[config.mk]
export PLATFORM = asap7
export DESIGN_NAME = vga_timing_gen
export DESIGN_NICKNAME = d
export VERILOG_FILES = /design/src/rtl/vga_timing_gen.sv
export SDC_FILE = /design/constraint.sdc
export NUM_CORES = 1
export LEC_CHECK = 0
export BUFFER_PORTS_ARGS = -buffer_cell BUFx4_ASAP7_75t_R
export CAP_MARGIN = 20
export CORE_ASPECT_RATIO = 1.2
export CORE_MARGIN = 3
export CORE_UTILIZATION = 51
export CORNER = TC
export DETAILED_ROUTE_END_ITERATION = 6
export PLACE_DENSITY = 0.73
export SLEW_MARGIN = 25
export SYNTH_ARGS = -nofsm -noshare
export SYNTH_HDL_FRONTEND = slang
export SYNTH_SLANG_ARGS = --single-unit
[constraint.sdc]
# times in ps, capacitances in fF
create_clock -name clock_25 -period 450 [get_ports clock_25]
set_clock_uncertainty 15 [all_clocks]
set_input_delay 45 -clock clock_25 [delete_from_list [all_inputs] [get_ports clock_25]]
set_output_delay 45 -clock clock_25 [all_outputs]
set_load 5 [all_outputs]
[src/rtl/vga_timing_gen.sv]
// Purpose: parametrised VGA raster timing generator with a pixel clock-enable and registered decode.
// Latency: one clock from the pre-advance (hc, vc) position to sync, enable, coordinate and tik outputs.
// Backpressure: none; pix_en=0 holds counters and level outputs, and forces all tiks low.
module vga_timing_gen #(
  parameter int   H_DISPLAY     = 640,
  parameter int   H_FRONT_PORCH = 16,
  parameter int   H_SYNC_PULSE  = 96,
  parameter int   H_BACK_PORCH  = 48,
  parameter int   V_DISPLAY     = 480,
  parameter int   V_FRONT_PORCH = 10,
  parameter int   V_SYNC_PULSE  = 2,
  parameter int   V_BACK_PORCH  = 33,
  parameter logic H_SYNC_POL    = 1'b0,
  parameter logic V_SYNC_POL    = 1'b0,
  parameter int   COORD_BIT     = 10,
  parameter int   FRAME_BIT     = 8
) (
  input  logic                 clock_25,
  input  logic                 reset,
  input  logic                 pix_en,
  output logic                 h_sync,
  output logic                 v_sync,
  output logic                 display_area,
  output logic [COORD_BIT-1:0] X,
  output logic [COORD_BIT-1:0] Y,
  output logic                 line_tik,
  output logic                 frame_tik,
  output logic                 vblank_tik,
  output logic [FRAME_BIT-1:0] frame_count
);

  localparam int H_TOTAL = H_DISPLAY + H_FRONT_PORCH + H_SYNC_PULSE + H_BACK_PORCH;
  localparam int V_TOTAL = V_DISPLAY + V_FRONT_PORCH + V_SYNC_PULSE + V_BACK_PORCH;

  // Boundaries sized to the counter width so every compare is width-matched.
  localparam logic [COORD_BIT-1:0] H_LAST   = COORD_BIT'(H_TOTAL - 1);
  localparam logic [COORD_BIT-1:0] V_LAST   = COORD_BIT'(V_TOTAL - 1);
  localparam logic [COORD_BIT-1:0] H_ACT    = COORD_BIT'(H_DISPLAY);
  localparam logic [COORD_BIT-1:0] V_ACT    = COORD_BIT'(V_DISPLAY);
  localparam logic [COORD_BIT-1:0] HS_START = COORD_BIT'(H_DISPLAY + H_FRONT_PORCH);
  localparam logic [COORD_BIT-1:0] HS_END   = COORD_BIT'(H_DISPLAY + H_FRONT_PORCH + H_SYNC_PULSE);
  localparam logic [COORD_BIT-1:0] VS_START = COORD_BIT'(V_DISPLAY + V_FRONT_PORCH);
  localparam logic [COORD_BIT-1:0] VS_END   = COORD_BIT'(V_DISPLAY + V_FRONT_PORCH + V_SYNC_PULSE);

  // Raster position and completed-frame count.
  logic [COORD_BIT-1:0] hc_q, hc_d;
  logic [COORD_BIT-1:0] vc_q, vc_d;
  logic [FRAME_BIT-1:0] fc_q, fc_d;

  // Decoded view of the current (pre-advance) position.
  logic                 hs_d, vs_d, de_d, lt_d, ft_d, vt_d;
  logic [COORD_BIT-1:0] x_d, y_d;

  // Registered outputs.
  logic                 hs_q, vs_q, de_q, lt_q, ft_q, vt_q;
  logic [COORD_BIT-1:0] x_q, y_q;
  logic [FRAME_BIT-1:0] fco_q;

  // Next raster position: advance only on pixel-enable, wrap line then frame.
  always_comb begin
    hc_d = hc_q;
    vc_d = vc_q;
    fc_d = fc_q;
    if (pix_en) begin
      if (hc_q == H_LAST) begin
        hc_d = '0;
        if (vc_q == V_LAST) begin
          vc_d = '0;
          fc_d = fc_q + 1'b1;
        end else begin
          vc_d = vc_q + 1'b1;
        end
      end else begin
        hc_d = hc_q + 1'b1;
      end
    end
  end

  // Decode sync, active area and tiks from the position before it advances.
  always_comb begin
    de_d = (hc_q < H_ACT) && (vc_q < V_ACT);
    x_d  = de_d ? hc_q : '0;
    y_d  = de_d ? vc_q : '0;
    hs_d = ((hc_q >= HS_START) && (hc_q < HS_END)) ? H_SYNC_POL : ~H_SYNC_POL;
    vs_d = ((vc_q >= VS_START) && (vc_q < VS_END)) ? V_SYNC_POL : ~V_SYNC_POL;
    lt_d = (hc_q == '0);
    ft_d = (hc_q == '0) && (vc_q == '0);
    vt_d = (hc_q == '0) && (vc_q == V_ACT);
  end

  // State and output registers; reset wins over pix_en, tiks never outlive one clock.
  always_ff @(posedge clock_25) begin
    if (reset) begin
      hc_q  <= '0;
      vc_q  <= '0;
      fc_q  <= '0;
      hs_q  <= ~H_SYNC_POL;
      vs_q  <= ~V_SYNC_POL;
      de_q  <= 1'b0;
      x_q   <= '0;
      y_q   <= '0;
      lt_q  <= 1'b0;
      ft_q  <= 1'b0;
      vt_q  <= 1'b0;
      fco_q <= '0;
    end else begin
      hc_q <= hc_d;
      vc_q <= vc_d;
      fc_q <= fc_d;
      if (pix_en) begin
        hs_q  <= hs_d;
        vs_q  <= vs_d;
        de_q  <= de_d;
        x_q   <= x_d;
        y_q   <= y_d;
        lt_q  <= lt_d;
        ft_q  <= ft_d;
        vt_q  <= vt_d;
        fco_q <= fc_q;
      end else begin
        lt_q <= 1'b0;
        ft_q <= 1'b0;
        vt_q <= 1'b0;
      end
    end
  end

  assign h_sync       = hs_q;
  assign v_sync       = vs_q;
  assign display_area = de_q;
  assign X            = x_q;
  assign Y            = y_q;
  assign line_tik     = lt_q;
  assign frame_tik    = ft_q;
  assign vblank_tik   = vt_q;
  assign frame_count  = fco_q;

endmodule

# --- Word-level counts from Yosys, hierarchy flattened ---
# Index checks and enable logic that the tools add are counted.
word_totals:
  reg_bits: 62
  in_bits: 3
  out_inout_bits: 34
  word_cells: 41
classes:
  addsub: 3
  n_lt_le_gt_ge: 6
  eq_ne: 3
  n_mux: 6
  bitwise: 1
  reduce_logical: 10
ops:
  columns: ["operator", "n"]
  rows:
  - ["$mux 10", 4]
  - ["$add 10x1->10 const B", 2]
  - ["$eq 10x10->1 const B", 2]
  - ["$logic_not 10->1", 2]
  - ["$lt 10x10->1 const B", 2]
  - ["$lt 10x9->1 const B", 2]
  - ["$eq 10x9->1 const B", 1]
  - ["$ge 10x10->1 const B", 1]
  - ["$ge 10x9->1 const B", 1]
  - ["$add 8x1->8 const B", 1]
  - ["$logic_and 1x1->1", 5]
  - ["$reduce_and 3->1", 1]
  - ["$mux 1", 2]
  - ["$reduce_and 2->1", 1]
  - ["$reduce_or 2->1", 1]
  - ["$not 1->1", 1]

# --- Longest topological paths before layout ---
# Gate-level depths: netlist of the first run.
depth:
  depth_word: 3
  depth_mapped: 8

# --- Worst setup path after synthesis of the first run ---
# OpenSTA, ideal clock, no wires.
synth_timing:
  path_type: "reg-to-reg"
  start: "register hc_q[3]"
  end: "register vc_q[7]"
  setup_ps: 17.3
  arrival_time_ps: 276.5
  slack_ps: 141.2
  stages_incl_launch_ff: 7
  period_less_slack_ps: 308.8
  cell_sequence: "DFFHQNx1 > OR3x1 > OR4x2 > BUFx3 > OR4x1 > XOR2x2 > AND2x2"
synth_via:
  elab_chain_len: 2
synth_rtl:
  columns: ["element", "line_no", "text"]
  rows:
  - ["start: declaration", "46", "logic [COORD_BIT-1:0] hc_q, hc_d;"]
  - ["start signal: assignment", "94", "hc_q <= '0;"]
  - ["start signal: assignment", "107", "hc_q <= hc_d;"]
  - ["$eq 10x10->1", "65", "if (hc_q == H_LAST) begin"]
  - ["$reduce_and 2->1 (no line)", null, null]
  - ["end signal: assignment", "108", "vc_q <= vc_d;"]
  - ["end: declaration", "47", "logic [COORD_BIT-1:0] vc_q, vc_d;"]
# Every way passes these cells.
# A chain may end at the register's enable or synchronous reset.

# --- Final worst setup path of the first run ---
layout_timing:
  start: "register hc_q[3]"
  end: "register fc_q[0]"
layout_via:
  elab_chain_len: 2
layout_rtl:
  columns: ["element", "line_no", "text"]
  rows:
  - ["$eq 10x10->1", "65", null]
  - ["$reduce_and 3->1 (no line)", null, null]
  - ["end signal: assignment", "96", "fc_q <= '0;"]
  - ["end signal: assignment", "109", "fc_q <= fc_d;"]
  - ["end: declaration", "48", "logic [FRAME_BIT-1:0] fc_q, fc_d;"]
# Every way passes these cells.

==> flow_summary.json, run 1 <==
{
  "status": "complete, no violations",
  "syn_inst": 312,
  "dpl.hpwl_um": 520,
  "tritoncts": "built",
  "cts_max_path_buffers": 2,
  "synth.top_cell.area_share_pct": 43.9,
  "cp.arrival_ps": 391,
  "viasPerCell": 6.35,
  "final-hold-violation-count": 0,
  "ant_nets": 0,
  "required_ps": 484,
  "hp-class": "input pin to flip-flop",
  "max-slew-margin-rel_pct": 53.0,
  "path_class": "flip-flop to flip-flop",
  "routabilityCongestion": 0.509,
  "synth_seq_cells": 61,
  "grt_overflow": 0,
  "grt_pass1_vias": 2411,
  "path_cells": "OR3x1, OR4x2, OR4x1, XOR2x2, AND2x2",
  "ys.flop_type": "DFFHQNx1",
  "drtIter0Drc": 42,
  "slew_viol_final": 0,
  "clock_sink_count": 61,
  "portBuffers": 35,
  "cts_made_buffers": 9,
  "finalCriticalPeriod_ps": 357,
  "die_h_um": 15.8,
  "max_freq_ghz": 2.80,
  "synthArstFlopShare_pct": 0,
  "grt_pass1_wl_mm": 1.18,
  "cts_setup_buffers": 0,
  "clkLatencyLatePin_ps": 62,
  "wl_m2_um": 305,
  "routed-wl-m4_um": 74,
  "rows": 35,
  "m3_length_um": 326,
  "dieArea_um2": 223,
  "wl_um": 724,
  "n_antenna_cell": 0,
  "cp_max_fo": 17,
  "yosysTopAreaCell": "DFFHQNx1",
  "worst_setup_path_end_kind": "flip-flop",
  "rsz0062_at_grt": "no",
  "clk_pin_slew_ps": 29,
  "setup_tns_ps": 0,
  "grt_use_total_pct": 4.05,
  "grt_max_degree": 42,
  "fill_cells": 422,
  "post-place-cells": 401,
  "layout.nets": 345,
  "fin_cells": 415,
  "multiInputGateArea_um2": 19.4,
  "synth_area_um2": 40.6,
  "routedWlPerCell_um": 1.74,
  "yosysMostFrequentCell": "DFFHQNx1",
  "syn-mean-instance-area_um2": 0.130,
  "yosys-top-cells-count": "61 x DFFHQNx1, 43 x INVx1, 33 x OR2x2",
  "highest_layer": "M5",
  "hold_slack_ps": 5.55,
  "netlist_top_cells_area": "DFFHQNx1 44%, OR2x2 7.1%, INVx1 4.6%, AOI21x1 4.6%, NAND2x1 3.9%",
  "cts_root_buffer": "BUFx2",
  "htree_levels": 3,
  "drive_gt1_share_pct": 36.8,
  "coreArea_um2": 76.5,
  "slowest_stage": "OR4x1",
  "power_per_cell_area_nw_per_um2": 5930,
  "p_leak_uw": 0.0450,
  "finalCritPeriodShare_pct": 79.3,
  "io_pins": 37,
  "floorplan.initialDensity_pct": 53.0,
  "ir_drop_mv": 1.41,
  "yosys_warnings": 1,
  "cpPeakStageDelay_ps": 76,
  "die_x_um": 14.1,
  "setup_viol": 0,
  "dr.pass1.iters": 4,
  "ys_seq_area_share_pct": 43.9,
  "vias": 2637,
  "worstMarginPinSlew_ps": 150,
  "area_growth_pct": 13.5,
  "regArea_um2": 17.8,
  "drv_cap": 0,
  "synth_nets": 315,
  "ys_types": 27,
  "cts_resized": 0,
  "hold_buffers": 0,
  "start_kind": "flip-flop",
  "drc": 0
}
power by group:
group	internal, uW	total (uW)	switching, uW
clock	35.1	88.5	53.5
combinational	8.15	20.9	12.7
sequential	162	164	1.64
final cells by class:
cell class / instances / share of cell area (%)
clock inverters: 1 / 0.158
inverters: 43 / 4.08
flip-flops and latches: 61 / 38.6
tie cells: 1 / 0.0950
well taps: 70 / 4.43
multi-input cells: 189 / 42.1
clock buffers: 13 / 2.34
repair buffers: 37 / 8.14
final timing paths:
kind	end	slack (ps)	startpoint	depth (start not counted)
max	fc_q[0]$_SDFFE_PP0P_	93	hc_q[3]$_SDFFE_PP0P_	5
min	hc_q[5]$_SDFFE_PP0P_	6	reset	2
max reg2reg	fc_q[0]$_SDFFE_PP0P_	93	hc_q[3]$_SDFFE_PP0P_	5
min reg2reg	fc_q[5]$_SDFFE_PP0P_	46	fc_q[5]$_SDFFE_PP0P_	1
stage by stage:
step                utilization [%]  area [um2]  setup WS [ps]  total power, uW
global route                   60.2        46.0           87.8              281
detailed placement             58.6        44.9           95.9              192
global placement               58.6        44.9           98.5              192
floorplan                         -        40.6            141              187
finish                         60.2        46.0           93.0              273
CTS                            60.2        46.0           96.2              274
registers in the layout (all words and copies together), names as in the netlist:
name / flops
fc_q: 8
line_tik: 1
hc_q: 10
vc_q: 10
display_area: 1
vblank_tik: 1
v_sync: 1
frame_tik: 1
h_sync: 1
Y: 9
X: 10
frame_count: 8
layer usage:
layer | vias up | track usage (%)
M3 | 126 | 7.09
M7 | - | 0
M4 | 25 | 2.57
M5 | 0 | 1.11
M6 | 0 | 0
M1 | 1088 | -
M2 | 1398 | 9.13
logic make-up (layout without fill, tap and decap cells):
kind of cell	after synthesis	count (layout)	share of synthesized area (%)
buf+inv	61	94	8.23
other cells	1	1	0.108
flops	61	61	43.9
xor+xnor	11	11	4.35
simple gates	131	131	29.7
compound gates	47	47	13.8
cell usage in the layout (no fill, tap or decap), types with 15 or more instances in the layout:
master    synthesis  layout
NAND2x1          18      18
OR3x1            16      16
INVx1            43      43
AOI21x1          16      16
BUFx4             0      35
AND3x1           15      15
OR2x2            33      33
DFFHQNx1         61      61
AND2x2           15      15
critical path: cells and delay by family, from the launching register on:
family	cells	cell delay, ps
simple gates	4	203
xor+xnor	1	48
flops	1	74
No activity file was read; power rests on OpenSTA's default activity.
==> inputs of run 2 (changes only) <==
--- a/config.mk
+++ b/config.mk
@@ -12,7 +12,7 @@
 export CORE_UTILIZATION = 51
 export CORNER = TC
 export DETAILED_ROUTE_END_ITERATION = 6
-export PLACE_DENSITY = 0.73
+export PLACE_DENSITY = 0.76
 export SLEW_MARGIN = 25
 export SYNTH_ARGS = -nofsm -noshare
 export SYNTH_HDL_FRONTEND = slang
==> constraint.sdc (replaced) <==
# times in ps, capacitances in fF
create_clock -name clock_25 -period 290 [get_ports clock_25]
set_clock_uncertainty 15 [all_clocks]
set_input_delay 29 -clock clock_25 [delete_from_list [all_inputs] [get_ports clock_25]]
set_output_delay 29 -clock clock_25 [all_outputs]
set_load 5 [all_outputs]
==> run 2 against run 1 <==
Against the previous run:
- the flow now finishes with violations (setup timing)
- worst setup slack got worse by 98 ps
- clock-buffer cell count unchanged
- routed wire length rose by 5.7%
- maximum frequency rose by 21%
- worst hold slack better by 13 ps
- first-iteration DRC count is 29% higher
- combinational power up 74%
- critical path depth up 1
- design area increased by 8.0%
- largest cell class unchanged
==> flow_summary.json, run 2 (same netlist as run 1, synthesis figures left out) <==
{
  "drv_cap": 0,
  "dieArea_um2": 223,
  "start_kind": "flip-flop",
  "setup_ws_ps": -4.82,
  "area_growth_pct": 22.6,
  "wl_um": 765,
  "ant_nets": 0,
  "vias": 2816,
  "coreArea_um2": 76.5,
  "htree_levels": 3,
  "floorplan.initialDensity_pct": 53.0,
  "violations": "setup timing",
  "wl_m2_um": 284,
  "hp-class": "input pin to flip-flop",
  "worstHoldPathCells": 5,
  "viasPerCell": 6.22,
  "required_ps": 324,
  "cts_max_path_buffers": 2,
  "worst_setup_path_end_kind": "flip-flop",
  "grt_overflow": 0,
  "cp.arrival_ps": 329,
  "layout_commonest_cell": "DFFHQNx1",
  "drive_gt1_share_pct": 43.6,
  "routedWlPerCell_um": 1.69,
  "drc": 0,
  "tritoncts": "built",
  "clock_sink_count": 61,
  "cp_max_fo": 5,
  "portBuffers": 35,
  "rows": 35,
  "clk_pin_slew_ps": 30,
  "layout.nets": 383,
  "max_freq_ghz": 3.39,
  "setup_tns_ps": -13.3,
  "cts_made_buffers": 9,
  "layout_common_cells": "61 x DFFHQNx1, 43 x INVx1, 35 x BUFx4",
  "dpl.hpwl_um": 570,
  "clkLatencyLatePin_ps": 61,
  "setup_viol": 4,
  "routabilityCongestion": 0.539,
  "die_h_um": 15.8,
  "grt_pass1_wl_mm": 1.24,
  "final-hold-violation-count": 0,
  "m3_length_um": 382,
  "rsz0062_at_grt": "yes",
  "routed-wl-m4_um": 76,
  "ir_drop_mv": 2.04,
  "die_x_um": 14.1,
  "io_pins": 37,
  "grt_use_total_pct": 4.31,
  "p_leak_uw": 0.0536,
  "hold_slack_ps": 18.5,
  "fill_cells": 426,
  "grt_pass1_vias": 2634,
  "status": "finished with violations",
  "grt_max_degree": 42,
  "n_antenna_cell": 0,
  "cts_root_buffer": "BUFx2",
  "slew_viol_final": 0,
  "finalCriticalPeriod_ps": 295,
  "finalCritPeriodShare_pct": 102,
  "path_class": "flip-flop to flip-flop",
  "drtIter0Drc": 54,
  "power_per_cell_area_nw_per_um2": 8600,
  "worstMarginPinSlew_ps": 122,
  "dr.pass1.iters": 2,
  "max-slew-margin-rel_pct": 61.9,
  "r2r_cells": 6
}
-- run 2: layout make-up --
class                   count  area (um2)  share of cell area, %
tie cells                   1      0.0437                 0.0880
flip-flops and latches     61        17.8                   35.8
clock inverters             1      0.0729                  0.147
well taps                  70        2.04                   4.10
repair buffers             75        7.41                   14.9
multi-input cells         189        19.4                   39.1
inverters                  43        1.88                   3.78
clock buffers              13        1.08                   2.17
-- run 2: through the flow --
stage	area [um2]	utilization, %	instances	total power, uW	worst slack [ps]
finish	49.7	65.0	453	428	-4.82
global route	49.7	65.0	453	439	-8.82
CTS	49.4	64.5	450	430	-3.47
detailed placement	48.0	62.7	434	300	-1.85
global placement	48.0	62.7	434	300	0.415
floorplan	40.6	-	312	290	-10.1
-- run 2: where the power goes --
group | switching (uW) | total, uW | internal [uW]
Sequential | 1.39 | 253 | 251
Clock | 84.2 | 139 | 54.4
Combinational | 21.5 | 36.3 | 14.8
-- run 2: worst max-delay path, cell delays in order (launching register included) --
cell and delay (ps):
DFFHQNx1 58, OR3x1 32, OR4x2 52, BUFx6f 24, OR5x1 46, XOR2x2 36
AND2x2 19
-- run 2: path summary, 6_finish.rpt --
| kind | end | startpoint | slack [ps] |
|---|---|---|---|
| max | vc_q[6]$_SDFFE_PP0P_ | hc_q[4]$_SDFFE_PP0P_ | -5 |
| max reg2reg | vc_q[6]$_SDFFE_PP0P_ | hc_q[4]$_SDFFE_PP0P_ | -5 |
| min | hc_q[1]$_SDFFE_PP0P_ | pix_en | 19 |
| min reg2reg | fc_q[5]$_SDFFE_PP0P_ | fc_q[5]$_SDFFE_PP0P_ | 45 |
-- run 2: timing repair --
item                                    4_1_cts  5_1_grt
hold buffers                                  0        1
resized for setup                             1        4
pin swaps                                     0        8
endpoints found under the setup margin        3        6
hold endpoints to repair                      0        1
setup buffers                                 2        2
-- run 2: per-layer routing --
layer / GRT usage (%) / share of wire (%)
M7: 0 / 0
M6: 0 / 0
M5: 1.56 / 2.6
M4: 2.05 / 9.9
M3: 8.65 / 50
M2: 8.69 / 37
==> inputs of run 3 (changes only) <==
--- a/config.mk
+++ b/config.mk
@@ -17,3 +17,4 @@
 export SYNTH_ARGS = -nofsm -noshare
 export SYNTH_HDL_FRONTEND = slang
 export SYNTH_SLANG_ARGS = --single-unit
+export TNS_END_PERCENT = 30
==> constraint.sdc (replaced) <==
# times in ps, capacitances in fF
create_clock -name clock_25 -period 270 [get_ports clock_25]
set_clock_uncertainty 15 [all_clocks]
set_input_delay 27 -clock clock_25 [delete_from_list [all_inputs] [get_ports clock_25]]
set_output_delay 27 -clock clock_25 [all_outputs]
set_load 5 [all_outputs]
==> run 3 against run 2 <==
Against the previous run:
- the run still ends with setup timing unresolved
- total power increased by 20%
- flip-flop and latch count unchanged
- clock-buffer cell count increased by 2
- via count decreased by 0.60%
- sequential share of layout area decreased by 0.90 points
- cell count increased by 2.2%
- highest routed layer unchanged
==> flow_summary.json, run 3 (same netlist as run 1, synthesis figures left out) <==
{
  "finalCritPeriodShare_pct": 109,
  "cts_max_path_buffers": 2,
  "grt_pass1_wl_mm": 1.26,
  "power_per_cell_area_nw_per_um2": 10000,
  "grt_use_total_pct": 4.40,
  "worstMarginPinSlew_ps": 129,
  "layout.nets": 391,
  "post-place-cells": 443,
  "finalPower_uw": 512,
  "max_freq_ghz": 3.41,
  "place_ws_ps": -22.3,
  "p_leak_uw": 0.0561,
  "drc": 0,
  "setup_tns_ps": -292,
  "setup_viol": 34,
  "clkLatencyLatePin_ps": 63,
  "die_x_um": 14.1,
  "violations": "setup timing",
  "final-hold-violation-count": 0,
  "io_pins": 37,
  "fin_cells": 463,
  "hold_buffers": 0,
  "floorplan.initialDensity_pct": 53.0,
  "dpl.hpwl_um": 580,
  "tritoncts": "built",
  "grt_max_degree": 42,
  "vias": 2799,
  "layout_common_cells": "61 x DFFHQNx1, 43 x INVx1, 41 x BUFx3",
  "finalCriticalPeriod_ps": 293,
  "status": "finished with violations",
  "htree_levels": 3,
  "layout_commonest_cell": "DFFHQNx1",
  "setup_ws_ps": -23.4,
  "die_h_um": 15.8,
  "grt_pass1_vias": 2624,
  "n_antenna_cell": 0,
  "worstSetupStartpoint": "hc_q[4]$_SDFFE_PP0P_",
  "required_ps": 306,
  "cp_max_fo": 5,
  "drtIter0Drc": 66,
  "dr.pass1.iters": 2,
  "r2r_start": "hc_q[4]$_SDFFE_PP0P_",
  "grt_overflow": 0,
  "path_class": "flip-flop to flip-flop",
  "coreArea_um2": 76.5,
  "max-slew-margin-rel_pct": 59.6,
  "viasPerCell": 6.05,
  "clock_sink_count": 61,
  "ant_nets": 0,
  "routabilityCongestion": 0.525,
  "r2r_slack_ps": -23,
  "ir_drop_mv": 3.01,
  "start_kind": "flip-flop",
  "r2r_end": "vc_q[6]$_SDFFE_PP0P_",
  "rows": 35,
  "clk_pin_slew_ps": 32,
  "cp.arrival_ps": 329,
  "drive_gt1_share_pct": 44.8,
  "cts_made_buffers": 9,
  "slew_viol_final": 0,
  "routedWlPerCell_um": 1.68,
  "critPathCapture": "vc_q[6]$_SDFFE_PP0P_",
  "worst_setup_path_end_kind": "flip-flop",
  "hp-class": "input pin to flip-flop",
  "dieArea_um2": 223,
  "portBuffers": 35,
  "drv_cap": 0,
  "rsz0062_at_grt": "yes",
  "wl_um": 777,
  "r2r_cells": 6,
  "cts_root_buffer": "BUFx2",
  "area_growth_pct": 25.8
}
run 3: critical path, cell delays in order, from the launching register on:
cell      delay (ps)
DFFHQNx1          58
OR3x1             32
OR4x2             49
BUFx6f            24
OR5x1             50
XOR2x2            36
AND2x2            19
run 3: per-layer routing:
layer,vias up,routed length [um],track usage [%]
M1,1182,-,-
M2,1468,296,9.27
M3,119,384,8.54
M4,30,72,2.00
M5,0,24,1.67
M6,0,0,0
M7,-,0,0
run 3: where the power goes:
group,switching [uW],internal (uW)
Combinational,23.0,16.3
Sequential,1.54,270
Clock,94.7,107
Total,119,393
run 3: final cells by class:
class | instances | area (um2)
fill | 399 | 25.5
multi-input combinational | 189 | 19.4
sequential | 61 | 17.8
timing repair buffer | 83 | 8.12
tap | 70 | 2.04
inverter | 43 | 1.88
clock buffer | 15 | 1.66
clock inverter | 1 | 0.0729
tie | 1 | 0.0437
run 3: how the worst min path moves through the flow:
stage	startpoint	endpoint	slack, ps	cells after the start
floorplan	pix_en	line_tik$_SDFF_PP0_	16	1
global placement	fc_q[5]$_SDFFE_PP0P_	fc_q[5]$_SDFFE_PP0P_	46	1
detailed placement	fc_q[5]$_SDFFE_PP0P_	fc_q[5]$_SDFFE_PP0P_	47	1
CTS	reset	display_area$_SDFFE_PP0P_	3	3
global route	reset	Y[5]$_SDFFE_PP0P_	3	3
finish	reset	display_area$_SDFFE_PP0P_	6	3
run 3: stage by stage:
| stage | hold slack, ps | instance area, um2 | utilization (%) |
|---|---|---|---|
| final | 5.55 | 51.0 | 66.6 |
| after global routing | 3.47 | 51.0 | 66.6 |
| after CTS | 2.60 | 51.0 | 66.6 |
| after detailed placement | 47.3 | 48.7 | 63.7 |
| after global placement | 45.7 | 48.7 | 63.7 |
| after floorplan | 16.0 | 40.6 | - |
run 3: what timing repair did:
item | CTS | global route
setup endpoints to repair | 29 | 41
pin swaps | 14 | 9
gates cloned | 0 | 0
gates resized for setup | 6 | 0
setup buffers | 4 | 0
